## config.mk

```make
export PLATFORM = asap7
export DESIGN_NAME = vga_frame_writer
export DESIGN_NICKNAME = d
export VERILOG_FILES = /design/src/rtl/vga_frame_writer.sv
export SDC_FILE = /design/constraint.sdc
export NUM_CORES = 1
export LEC_CHECK = 0
export BUFFER_PORTS_ARGS = -buffer_cell BUFx4_ASAP7_75t_R
export CAP_MARGIN = 25
export CORE_MARGIN = 1
export CORE_UTILIZATION = 52
export CORNER = TC
export CTS_CLUSTER_SIZE = 12
export DETAILED_ROUTE_END_ITERATION = 6
export PLACE_DENSITY = 0.86
export SYNTH_ARGS = -nofsm -noshare
export SYNTH_HDL_FRONTEND = slang
export SYNTH_SLANG_ARGS = --single-unit
```

## constraint.sdc

```tcl
# times in ps, capacitances in fF
create_clock -name clk -period 260 [get_ports clk]
set_clock_uncertainty 5 [all_clocks]
set_input_delay 0 -clock clk [delete_from_list [all_inputs] [get_ports clk]]
set_output_delay 0 -clock clk [all_outputs]
set_load 1 [all_outputs]
```

## src/rtl/vga_frame_writer.sv

```systemverilog
// rtl/vga_frame_writer.sv - serial pixel deserialiser writing tile pixels to video RAM in raster order
module vga_frame_writer #(
   parameter int H_CELLS    = 20,
   parameter int V_CELLS    = 15,
   parameter int PIXEL_BITS = 6,
   parameter int ADDR_W     = 9
) (
   input  logic                  clk,
   input  logic                  rst_n,
   input  logic                  en,
   input  logic                  frame_start,
   input  logic                  serial_in,
   input  logic                  serial_valid,
   input  logic                  wr_ready,
   output logic                  wr_en,
   output logic [ADDR_W-1:0]     wr_addr,
   output logic [PIXEL_BITS-1:0] wr_data,
   output logic                  busy,
   output logic                  frame_done,
   output logic                  overflow
);
   localparam int XW = (H_CELLS > 1) ? $clog2(H_CELLS) : 1;
   localparam int YW = (V_CELLS > 1) ? $clog2(V_CELLS) : 1;
   localparam int BW = (PIXEL_BITS > 1) ? $clog2(PIXEL_BITS) : 1;
   localparam logic [XW-1:0] X_LAST = XW'(H_CELLS - 1);
   localparam logic [YW-1:0] Y_LAST = YW'(V_CELLS - 1);
   localparam logic [BW-1:0] B_LAST = BW'(PIXEL_BITS - 1);

   typedef enum logic {ST_IDLE, ST_LOAD} state_t;

   state_t                state_q;
   logic [XW-1:0]         x_q;
   logic [YW-1:0]         y_q;
   logic [ADDR_W-1:0]     addr_q;
   logic [BW-1:0]         bit_cnt_q;
   logic [PIXEL_BITS-2:0] shreg_q;
   logic [PIXEL_BITS-1:0] shreg_d;
   logic [PIXEL_BITS-1:0] hold_q;
   logic                  pending_q;
   logic                  busy_q;
   logic                  frame_done_q;
   logic                  overflow_q;

   logic last_tile;
   logic commit;
   logic shift;
   logic word_done;

   // Once the final tile's word is held, further serial bits are ignored.
   always_comb begin
      last_tile = (x_q == X_LAST) && (y_q == Y_LAST);
      commit    = pending_q && wr_ready;
      shift     = serial_valid && !(pending_q && last_tile);
      word_done = shift && (bit_cnt_q == B_LAST);
      shreg_d   = {shreg_q, serial_in};
   end

   always_ff @(posedge clk or negedge rst_n) begin
      if (!rst_n) begin
         state_q      <= ST_IDLE;
         x_q          <= '0;
         y_q          <= '0;
         addr_q       <= '0;
         bit_cnt_q    <= '0;
         shreg_q      <= '0;
         hold_q       <= '0;
         pending_q    <= 1'b0;
         busy_q       <= 1'b0;
         frame_done_q <= 1'b0;
         overflow_q   <= 1'b0;
      end else if (en) begin
         frame_done_q <= 1'b0;
         if (frame_start) begin
            state_q    <= ST_LOAD;
            busy_q     <= 1'b1;
            x_q        <= '0;
            y_q        <= '0;
            addr_q     <= '0;
            bit_cnt_q  <= '0;
            shreg_q    <= '0;
            pending_q  <= 1'b0;
            overflow_q <= 1'b0;
         end else if (state_q == ST_LOAD) begin
            if (commit) begin
               pending_q <= 1'b0;
               if (last_tile) begin
                  state_q      <= ST_IDLE;
                  busy_q       <= 1'b0;
                  frame_done_q <= 1'b1;
                  addr_q       <= '0;
                  x_q          <= '0;
                  y_q          <= '0;
               end else begin
                  addr_q <= addr_q + 1'b1;
                  if (x_q == X_LAST) begin
                     x_q <= '0;
                     y_q <= y_q + 1'b1;
                  end else begin
                     x_q <= x_q + 1'b1;
                  end
               end
            end
            // A word completing on the write edge refills the holding reg.
            if (shift) begin
               shreg_q <= shreg_d[PIXEL_BITS-2:0];
               if (word_done) begin
                  bit_cnt_q <= '0;
                  if (!pending_q || commit) begin
                     hold_q    <= shreg_d;
                     pending_q <= 1'b1;
                  end else begin
                     overflow_q <= 1'b1;
                  end
               end else begin
                  bit_cnt_q <= bit_cnt_q + 1'b1;
               end
            end
         end
      end
   end

   assign wr_en      = commit && en;
   assign wr_addr    = addr_q;
   assign wr_data    = hold_q;
   assign busy       = busy_q;
   assign frame_done = frame_done_q;
   assign overflow   = overflow_q;

endmodule

```

==> summary.md, run 1 <==
| Metric | Value |
|---|---|
| Maximum VDD drop | 0.002302 V |
| Worst-Margin Slew | 163.0 ps |
| CP top delay family | simple AND/OR/NAND/NOR gates |
| Setup TNS Final | -5.562 ps |
| Gr usage total | 7.882% |
| Syn Area/Cell | 0.1481 um^2 |
| IO buf count | 25 |
| DRT Pass-1 Iters | 3 |
| Worst-Skew Late Latency | 51 ps |
| Critical Path Source Type | flip-flop |
| M3 WL | 285 um |
| Initial Util | 52.83% |
| Min Tclk post-route | 262.1 ps |
| Grt ovf | 0 |
| Die Y | between 9 and 10 um |
| CTS root buffer | BUFx2 |
| Mapped cell area | 28.29 um^2 |
| Register bit total from synthesis | 37 |
| Overall power | between 0.0003 and 0.0004 W |
| Reg2Reg Setup Slack | -2 ps |
| Clk buf depth | 2 |
| Number of remaining DRC errors | 0 |
| Yosys top cell area share | 49.59% |
| WP data arrival | 292 ps |
| Clk slew on worst S/H paths | 35 ps |
| Num CTS Buffers | 5 |
| Row cnt | 27 |
| Htree depth | 2 |
| Critical Path, Cell by Cell | OR2x2, OR4x1, AO22x2, XNOR2x2, AND2x2 |
| P&R area growth vs syn | 35.21% |
| Final Setup Violations | 5 |
| Vias post-DR | 2148 |
| Number of DRC markers in iteration 0 | 10 |
| Slew Limit Fails | 0 |
| Status | finished with violations |
| Worst r2r src | x_q[1] |
| Dpl hpwl | 411.4 um |
| Post-route ant nets | 0 |
| Total clock sinks | 37 |
| Gpl congestion | between 0.5 and 0.6 |
| Area leader, netlist | DFFASRHQNx1 |
| Fmax | between 3 and 4 GHz |
| Post-route setup slack | -2.074 ps |
| Wire length on M2 | between 150 and 200 um |
| Violated checks | negative setup slack |
| Yosys warns | 1 |
| Max cap viols | 0 |
| M4 Use GR | 2.720% |
| M3 usage | 16.87% |
| Hold WC Path Type | in -> async |
| Final period util | 100.8% |
| # diodes | 0 |
| Final wirelength | 533 um |
| Worst Setup Slack post-DPL | 1.518 ps |
| Main area contributors after synthesis | DFFASRHQNx1 (50%), INVx1 (4.8%), AND3x1 (4.3%), OAI21x1 (4.1%), AO21x1 (4.0%) |
| CP max FO | 6 |
| Die Footprint | 87.89 um^2 |
| Buffer and inverter count on the worst path | 0 |
| Pleak | 32.72 nW |
| Crit-path max cell delay | 65 ps |
| Core area | 53.54 um^2 |
| WL per Instance | 1.514 um |
| M4 wire len | 56 um |
| Final hold viol count | 0 |
| Mean number of vias per cell | 6.102 |
| R2R depth | 5 |
| Share of post-route cells with drive strength above 1 | between 30 and 40% |
| Critical path endpoint category | flip-flop |
| RSZ-0062 raised after global routing | true |
| Critical path required time | ~290 ps |
| Vias in the first global route | 1962 |
| IO Pins | 26 |
| Post-synth cell types | 29 |
| CP max stage cell | DFFASRHQNx1 |
| Synth Instances | 191 |
| Relative slew slack | 49.06% |
| Die width | around 9.4 um |
| Largest net degree at the start of global routing | 38 |
| Final nets | 304 |
| GR Util M2 | 17.09% |
| First-pass GRT wire length | a little under 900 um |
| Crit Path Class | reg -> reg |
| CTS tree | done |
| PwrDens | 8932 nW/um^2 |
| Sequential share of the synthesized area | 49.59% |
| R2R Path End | y_q[0] |
| Grt peak-use layer | M2 |
synthesized netlist by cell type:
cell,n
DFFASRHQNx1,37
INVx1,31
AND3x1,14
AO21x1,13
AND2x2,11
OAI21x1,10
OR3x1,7
AOI21x1,6
OA21x2,6
XNOR2x2,6
NOR2x1,5
OAI22x1,5
OR2x2,5
OR4x1,5
AO32x1,4
OA211x2,4
BUFx2,3
NAND2x1,3
AND4x1,2
BUFx3,2
BUFx6f,2
NAND2x2,2
OR5x1,2
AO22x2,1
AOI22x1,1
NOR3x1,1
OA22x2,1
TIEHIx1,1
XOR2x2,1
how the worst max path moves through the flow:
stage,start,end,slack [ps],cells after the start
after CTS,x_q[1],y_q[0],0.5,5
after global placement,x_q[0],shreg_q[1],6,5
final,x_q[1],y_q[0],-2,5
after detailed placement,x_q[0],shreg_q[3],2,5
after floorplan,x_q[0],shreg_q[1],-24,7
after global routing,x_q[0],shreg_q[0],-7,5
power by group:
part,internal [W],total (W),switching [W]
logic,0.0000511,0.0000954,0.0000443
registers,0.000129,0.000138,0.00000886
clock network,0.0000554,0.000108,0.0000526
final cells by class:
cell class / count / area [um^2]
sequential: 37 / 14.03
fill: 270 / 15.29
inverter: 31 / 1.356
tie: 37 / 1.618
tap: 54 / 1.575
multi-input combinational: 115 / 12.33
clock buffer: 8 / 0.8456
timing repair buffer: 70 / 6.488
stage by stage:
step                std cells  hold slack, ps  util [%]  instance area (um^2)
CTS                       347           1.544     70.64                 37.82
detailed placement        327           15.83     67.13                 35.94
floorplan                 227          -26.16         -                 30.01
finish                    352          0.8842     71.43                 38.24
global route              352          0.2076     71.43                 38.24
global placement          327           16.05     67.13                 35.94
cells in the final DEF (no fill, tap or decap), types with 2 or more instances in the layout:
cell,instances
AND4x1,2
OR3x1,7
OR5x1,2
OAI22x1,5
NOR2x1,5
AO21x1,12
AND3x1,14
AO32x1,4
OR2x2,4
OA211x2,4
BUFx6f,3
DFFASRHQNx1,37
OAI21x1,10
OA21x2,6
NAND2x1,2
INVx1,31
BUFx10,2
BUFx2,18
AND2x2,11
OR4x1,5
BUFx3,30
NAND2x2,3
TIEHIx1,37
AOI21x1,6
BUFx4,25
XNOR2x2,6
worst reg2reg max path, stage delays in order, from the launching register on:
cell and delay (ps):
DFFASRHQNx1 65, OR2x2 29, OR4x1 50, AO22x2 45, XNOR2x2 32, AND2x2 19
flip-flops by register name (all words and copies together) (netlist names):
register	flops
wr_addr	9
wr_data	6
shreg_q	5
x_q	5
y_q	4
bit_cnt_q	3
busy	1
frame_done	1
overflow	1
pending_q	1
state_q	1
layer usage:
| layer | up-vias | share of wire, % |
|---|---|---|
| M7 | - | 0 |
| M6 | 0 | 0 |
| M5 | 0 | 1.9 |
| M4 | 17 | 11 |
| M3 | 137 | 53 |
| M2 | 1173 | 34 |
| M1 | 821 | - |
kinds of logic (layout without fill, tap and decap cells):
kind of cell,count (synthesis),in the layout,share of synthesized area [%]
xor+xnor,7,7,3.969
other cells,1,37,0.1546
flops,37,37,49.59
simple gates,57,57,18.87
buf+inv,38,109,7.216
compound gates,51,51,20.21
repair_timing:
item	4_1_cts	5_1_grt
pin swaps	2	1
hold endpoints to repair	47	1
hold buffers	11	1
resized for setup	2	0
setup buffers	1	4
setup endpoints to repair	3	13
(Power assumes the default switching activity.)
==> inputs of run 2 (changes only) <==
--- a/config.mk
+++ b/config.mk
@@ -5,14 +5,17 @@
 export SDC_FILE = /design/constraint.sdc
 export NUM_CORES = 1
 export LEC_CHECK = 0
+export ABC_AREA = 1
 export BUFFER_PORTS_ARGS = -buffer_cell BUFx4_ASAP7_75t_R
 export CAP_MARGIN = 25
 export CORE_MARGIN = 1
-export CORE_UTILIZATION = 52
+export CORE_UTILIZATION = 53
 export CORNER = TC
 export CTS_CLUSTER_SIZE = 12
 export DETAILED_ROUTE_END_ITERATION = 6
-export PLACE_DENSITY = 0.86
+export PLACE_DENSITY = 0.87
+export SETUP_SLACK_MARGIN = 20.0
+export SKIP_LAST_GASP = 1
 export SYNTH_ARGS = -nofsm -noshare
 export SYNTH_HDL_FRONTEND = slang
 export SYNTH_SLANG_ARGS = --single-unit
==> run 2 against run 1 <==
Effect of this change: the run ends with negative hold slack, negative setup slack unresolved; worst setup slack got worse by 6.1 ps; final area increased by 5.3%; register-to-register slack got worse by 6 ps; routed wire length increased by 4.9%; largest cell class unchanged; count of clock-buffer cells in the layout decreased by 2; via count increased by 3.1%; largest power group unchanged; hold slack got worse by 1.5 ps; sequential share of layout area decreased by 1.9 points; synthesized cell count increased by 12%; cell count increased by 7.4%; highest routed layer unchanged.
==> summary.md, run 2 <==
| Metric | Value |
|---|---|
| Final nets | 330 |
| Critical Path Source Type | flip-flop |
| Number of remaining DRC errors | 0 |
| M4 Use GR | 2.266% |
| Min Tclk post-route | 268.1 ps |
| Clk buf depth | 2 |
| M4 wire len | roughly 54 um |
| Most frequent cell after synthesis | INVx1 |
| Grt ovf | 0 |
| Critical path required time | a little under 300 ps |
| Crit-path max cell delay | between 70 and 80 ps |
| # diodes | 0 |
| Initial Util | 54.64% |
| Final period util | 103.1% |
| IO Pins | 26 |
| Die width | between 9 and 10 um |
| Final wirelength | 559 um |
| IO buf count | 25 |
| Mapped cell area | about 29 um^2 |
| Worst r2r src | x_q[0] |
| Post-route setup slack | -8.135 ps |
| Num CTS Buffers | 5 |
| Core area | 53.93 um^2 |
| Post-synth cell types | 28 |
| Share of post-route cells with drive strength above 1 | 37.04% |
| Max cap viols | 0 |
| Slew Limit Fails | 0 |
| Gr usage total | around 8% |
| P&R area growth vs syn | 36.72% |
| Final hold slack | -0.5873 ps |
| Row cnt | 27 |
| Status | finished with violations |
| CTS root buffer | BUFx2 |
| Clk slew on worst S/H paths | 37 ps |
| Hold WC Path Type | in -> async |
| Synth Instances | 213 |
| WL per Instance | 1.479 um |
| CP max FO | 5 |
| Final hold viol count | 1 |
| PwrDens | between 9000 and 10000 nW/um^2 |
| DP Area | 37.06 um^2 |
| Area leader, netlist | DFFASRHQNx1 |
| Largest net degree at the start of global routing | 38 |
| Sequential share of the synthesized area | 47.60% |
| Main area contributors after synthesis | DFFASRHQNx1 (48%), INVx1 (6.4%), NOR2x1 (5.9%), AND3x1 (4.8%), NAND2x1 (4.5%) |
| Die Y | around 9.5 um |
| GR Util M2 | 17.62% |
| Maximum VDD drop | 0.002473 V |
| Register bit total from synthesis | 37 |
| Commonest non-fill, non-tap cell in the layout | INVx1 |
| Worst Setup SP | x_q[0] |
| Worst-Margin Slew | 161.5 ps |
| Vias post-DR | between 2000 and 2500 |
| Mean number of vias per cell | 5.860 |
| Most frequent cells in the layout | INVx1 (40), DFFASRHQNx1 (37), TIEHIx1 (37), BUFx4 (25), BUFx3 (24) |
| Critical path endpoint category | flip-flop |
| M3 usage | roughly 17% |
| Vias in the first global route | 2104 |
| Number of DRC markers in iteration 0 | 43 |
| Wire length on M2 | approximately 190 um |
| Synth top cells by count | INVx1 (43), DFFASRHQNx1 (37), NOR2x1 (20) |
| Die Footprint | 89.42 um^2 |
| Syn Area/Cell | 0.1383 um^2 |
| Fmax | 3.729 GHz |
| Worst Setup Slack post-DPL | -6.937 ps |
| Max reg flops | 9 |
| Yosys top cell area share | 47.60% |
| Top_reg_cell synth | DFFASRHQNx1 |
| First-pass GRT wire length | about 930 um |
| Critical Path, Cell by Cell | NOR2x2, NAND2x2, NOR2x2, NAND2x2, OAI21x1, BUFx3, OR3x1, OAI22x1 |
| WP data arrival | 299 ps |
| RSZ-0062 raised after global routing | true |
| M3 WL | 299 um |
| Htree depth | 2 |
| Relative slew slack | 49.53% |
| DRT Pass-1 Iters | 4 |
| Async set-reset flop share out of synthesis | 100.0% |
| Dpl hpwl | 383.4 um |
| Pleak | 33.17 nW |
| Yosys warns | 1 |
| Grt peak-use layer | M2 |
| CP max stage cell | DFFASRHQNx1 |
| Crit Path Class | reg -> reg |
| Total clock sinks | 37 |
| Post-route ant nets | 0 |
| CTS tree | done |
| Final Setup Violations | 16 |
| Post-route cell area | 40.28 um^2 |
| Worst-Skew Late Latency | 55 ps |
| Violated checks | negative hold slack, negative setup slack |
| Gpl congestion | 0.5371 |
run 2: cell count changes in the layout (fill, tap and decap cells not counted), moves of 4 or more:
cell / delta
NOR2x2: +5
NAND2x1: +12
NOR2x1: +13
OA21x2: +4
INVx1: +9
AND2x2: -6
XNOR2x2: -6
BUFx3: -6
XOR2x2: +5
run 2: layout make-up:
| type | count | area [um^2] |
|---|---|---|
| inverters | 45 | 2.100 |
| well taps | 54 | 1.575 |
| repair buffers | 68 | 6.401 |
| multi-input cells | 129 | 13.87 |
| tie cells | 37 | 1.618 |
| fillers | 244 | 13.65 |
| clock inverters | 2 | 0.1604 |
| clock buffers | 6 | 0.5395 |
| flip-flops and latches | 37 | 14.03 |
run 2: what timing repair did:
action	4_1_cts	5_1_grt
endpoints found under the setup margin	31	34
setup buffers	7	2
hold buffers	15	0
hold endpoints to repair	47	0
resized for setup	5	6
pin swaps	10	18
run 2: routing by layer:
metal,part of all wire [%],up-vias
M3,53,120
M1,-,863
M4,9.7,24
M7,0,-
M2,33,1208
M6,0,0
M5,3.0,0
run 2: logic make-up after synthesis:
group                     Yosys count  share of synthesized area (%)
and+or+nand+nor                    79                          25.53
buffers and inverters              46                          7.125
AOI/OAI and AO/OA                  44                          16.33
DFF                                37                          47.60
xor gates and xnor gates            6                          3.266
other                               1                         0.1484
run 2: path summary, 6_finish.rpt:
kind | slack [ps] | endpoint | depth (start not counted)
max | -8 | shreg_q[4] | 8
min | -0.6 | wr_addr[6] | 3
max reg2reg | -8 | shreg_q[4] | 8
min reg2reg | 52 | shreg_q[4] | 1
max in group asynchronous | 212 | wr_addr[7] | 3
min in group clk | 2 | frame_done | 5
run 2: report_power, final:
part	internal [W]	switching, W	total, W
Sequential	0.000147	0.0000143	0.000161
Combinational	0.0000707	0.0000622	0.000133
Clock	0.0000359	0.0000591	0.0000950
run 2: through the flow:
step	setup TNS (ps)	total power (W)	util, %	std cells
after floorplan	-384.6	0.0002434	-	249
after global placement	-0.3738	0.0002837	68.72	346
after detailed placement	-31.97	0.0002861	68.72	346
after CTS	-40.33	0.0003864	73.80	376
after global routing	-288.3	0.0004028	74.70	378
final	-78.76	0.0003887	74.70	378
run 2: worst max-delay path, delay by kind of cell, from the launching register on:
| family | cells | cell delay (ps) |
|---|---|---|
| AO/OA/AOI/OAI | 2 | 35 |
| AND/OR/NAND/NOR | 5 | 106 |
| flip-flops | 1 | 74 |
| buffers and inverters | 1 | 28 |
==> inputs of run 3 (changes only) <==
--- a/config.mk
+++ b/config.mk
@@ -5,15 +5,14 @@
 export SDC_FILE = /design/constraint.sdc
 export NUM_CORES = 1
 export LEC_CHECK = 0
-export ABC_AREA = 1
 export BUFFER_PORTS_ARGS = -buffer_cell BUFx4_ASAP7_75t_R
 export CAP_MARGIN = 25
 export CORE_MARGIN = 1
-export CORE_UTILIZATION = 53
+export CORE_UTILIZATION = 52
 export CORNER = TC
 export CTS_CLUSTER_SIZE = 12
 export DETAILED_ROUTE_END_ITERATION = 6
-export PLACE_DENSITY = 0.87
+export PLACE_DENSITY = 0.86
 export SETUP_SLACK_MARGIN = 20.0
 export SKIP_LAST_GASP = 1
 export SYNTH_ARGS = -nofsm -noshare
==> run 3 against run 2 <==
Effect of this change: the flow now finishes without violations; combinational power fell by 28%; die area is 1.7% lower; register-to-register slack better by 9 ps; critical endpoint is now shreg_q[0]; highest routed layer unchanged.
==> summary.md, run 3 (synthesized netlist as in run 1, its figures left out) <==
| Metric | Value |
|---|---|
| Multi-input combinational cell area | between 10 and 15 um^2 |
| Gr usage total | 7.700% |
| Final Non-Filler Cells | 359 |
| Critical path required time | 291 ps |
| Number of remaining DRC errors | 0 |
| Row cnt | 27 |
| Die width | 9.375 um |
| Slew Limit Fails | 0 |
| IO buf count | 25 |
| Worst Setup Slack post-DPL | -0.6823 ps |
| CP max FO | 7 |
| FILL cells | 269 |
| Initial Util | 52.83% |
| Relative slew slack | between 40% and 50% |
| RSZ-0062 raised after global routing | true |
| # diodes | 0 |
| Share of post-route cells with drive strength above 1 | roughly 41% |
| P&R area growth vs syn | 38.30% |
| Min Tclk post-route | 258.9 ps |
| Total clock sinks | 37 |
| Final Setup Violations | 0 |
| Crit Path Class | reg -> reg |
| Die Footprint | about 88 um^2 |
| Final wirelength | 529 um |
| Core area | about 54 um^2 |
| Critical Path, Cell by Cell | OR2x2, OR4x1, OA21x2, NOR2x1, AO32x1 |
| Htree depth | 2 |
| Clk buf depth | 2 |
| WP data arrival | 290 ps |
| Largest net degree at the start of global routing | 38 |
| M3 WL | 272 um |
| Maximum VDD drop | between 0.003 and 0.004 V |
| PwrDens | approximately 8200 nW/um^2 |
| Worst-Margin Slew | 162.8 ps |
| DP Area | 35.62 um^2 |
| Post-route cell area | 39.12 um^2 |
| Most frequent cells in the layout | DFFASRHQNx1 (37), TIEHIx1 (37), BUFx3 (35), INVx1 (31), BUFx4 (25) |
| Vias post-DR | between 2000 and 2500 |
| Gpl congestion | between 0.4 and 0.5 |
| CTS tree | done |
| Vias in the first global route | between 2000 and 2500 |
| CP max stage cell | DFFASRHQNx1 |
| Final hold viol count | 0 |
| Max cap viols | 0 |
| Crit-path max cell delay | 66 ps |
| Final hold slack | ~1.6 ps |
| Die Y | about 9.4 um |
| Grt ovf | 0 |
| Number of DRC markers in iteration 0 | between 40 and 50 |
| Final nets | 311 |
| Hold WC Path Type | in -> async |
| Worst-Skew Late Latency | 54 ps |
| First-pass GRT wire length | 878 um |
| Critical Path Source Type | flip-flop |
| Buffer and inverter count on the worst path | 0 |
| Placed instance count | between 300 and 400 |
| Status | finished, final reports clean |
| DRT Pass-1 Iters | 4 |
| Post-route ant nets | 0 |
| WL per Instance | 1.474 um |
| Mean number of vias per cell | 6.031 |
| CP top delay family | simple AND/OR/NAND/NOR gates |
| Clk slew on worst S/H paths | 35 ps |
| Setup TNS Final | 0 ps |
| Num CTS Buffers | 5 |
| Pleak | 35.07 nW |
| Max reg flops | 9 |
| Post-route setup slack | 1.085 ps |
| Fmax | 3.862 GHz |
| Final period util | 99.58% |
| Storage cell area | 14.03 um^2 |
| Dpl hpwl | between 300 and 400 um |
| CTS root buffer | BUFx2 |
| Critical path endpoint category | flip-flop |
| IO Pins | 26 |
| Wire length on M2 | roughly 190 um |
| M4 wire len | 56 um |
[run 3: cell count changes in the layout (fill, tap and decap cells not counted), moves of 4 or more]
cell | before | now
BUFx3 | 24 | 35
INVx1 | 40 | 31
NAND2x1 | 14 | 2
NOR2x1 | 18 | 4
OA21x2 | 10 | 6
NOR2x2 | 5 | 1
XNOR2x2 | 0 | 6
XOR2x2 | 6 | 1
[run 3: layer usage]
metal  global-route usage [%]  vias up  share of wire [%]
M5                      2.207        0                2.5
M3                      16.11      134                 51
M6                          0        0                  0
M4                      2.767       14                 11
M2                      16.39     1182                 35
M7                          0        -                  0
M1                          -      835                  -
[run 3: path summary, 6_finish.rpt]
| check | start | endpoint | slack, ps | depth (start not counted) |
|---|---|---|---|---|
| worst min register to register | shreg_q[4] | shreg_q[4] | 48 | 1 |
| max in group asynchronous | rst_n | x_q[0] | 211 | 3 |
| worst max register to register | x_q[0] | shreg_q[0] | 1 | 5 |
| worst max-delay path | x_q[0] | shreg_q[0] | 1 | 5 |
| min in group clk | frame_start | state_q | 5 | 4 |
| worst min-delay path | rst_n | wr_data[4] | 2 | 3 |
[run 3: power by group]
group          switching (W)  internal (W)  total (W)
Combinational      0.0000442     0.0000514  0.0000956
Sequential        0.00000907      0.000129   0.000138
Clock              0.0000593     0.0000271  0.0000864
Total               0.000113      0.000208   0.000320
[run 3: tightest hold or removal path, delay by kind of cell]
kind	cells	cell delay, ps
buffers and inverters	3	102
[run 3: repair_timing]
item / CTS / global route
gates cloned: 0 / 0
pin swaps: 11 / 9
hold buffers: 10 / 1
endpoints found under the setup margin: 30 / 35
setup buffers: 9 / 9
resized for setup: 5 / 2
hold endpoints to repair: 50 / 1
[run 3: final cells by class]
type	instances	share of cell area [%]
tap	54	4.025
clock buffer	6	1.118
tie	37	4.137
sequential	37	35.86
clock inverter	2	0.4473
inverter	31	3.466
timing repair buffer	77	18.64
multi-input combinational	115	32.31
[run 3: through the flow]
step | total power (W) | utilization (%)
2_1_floorplan | 0.0001971 | -
3_3_place_gp | 0.0002288 | 66.53
3_5_place_dp | 0.0002303 | 66.53
4_1_cts | 0.0003172 | 71.13
5_1_grt | 0.0003295 | 73.07
6_report | 0.0003203 | 73.07
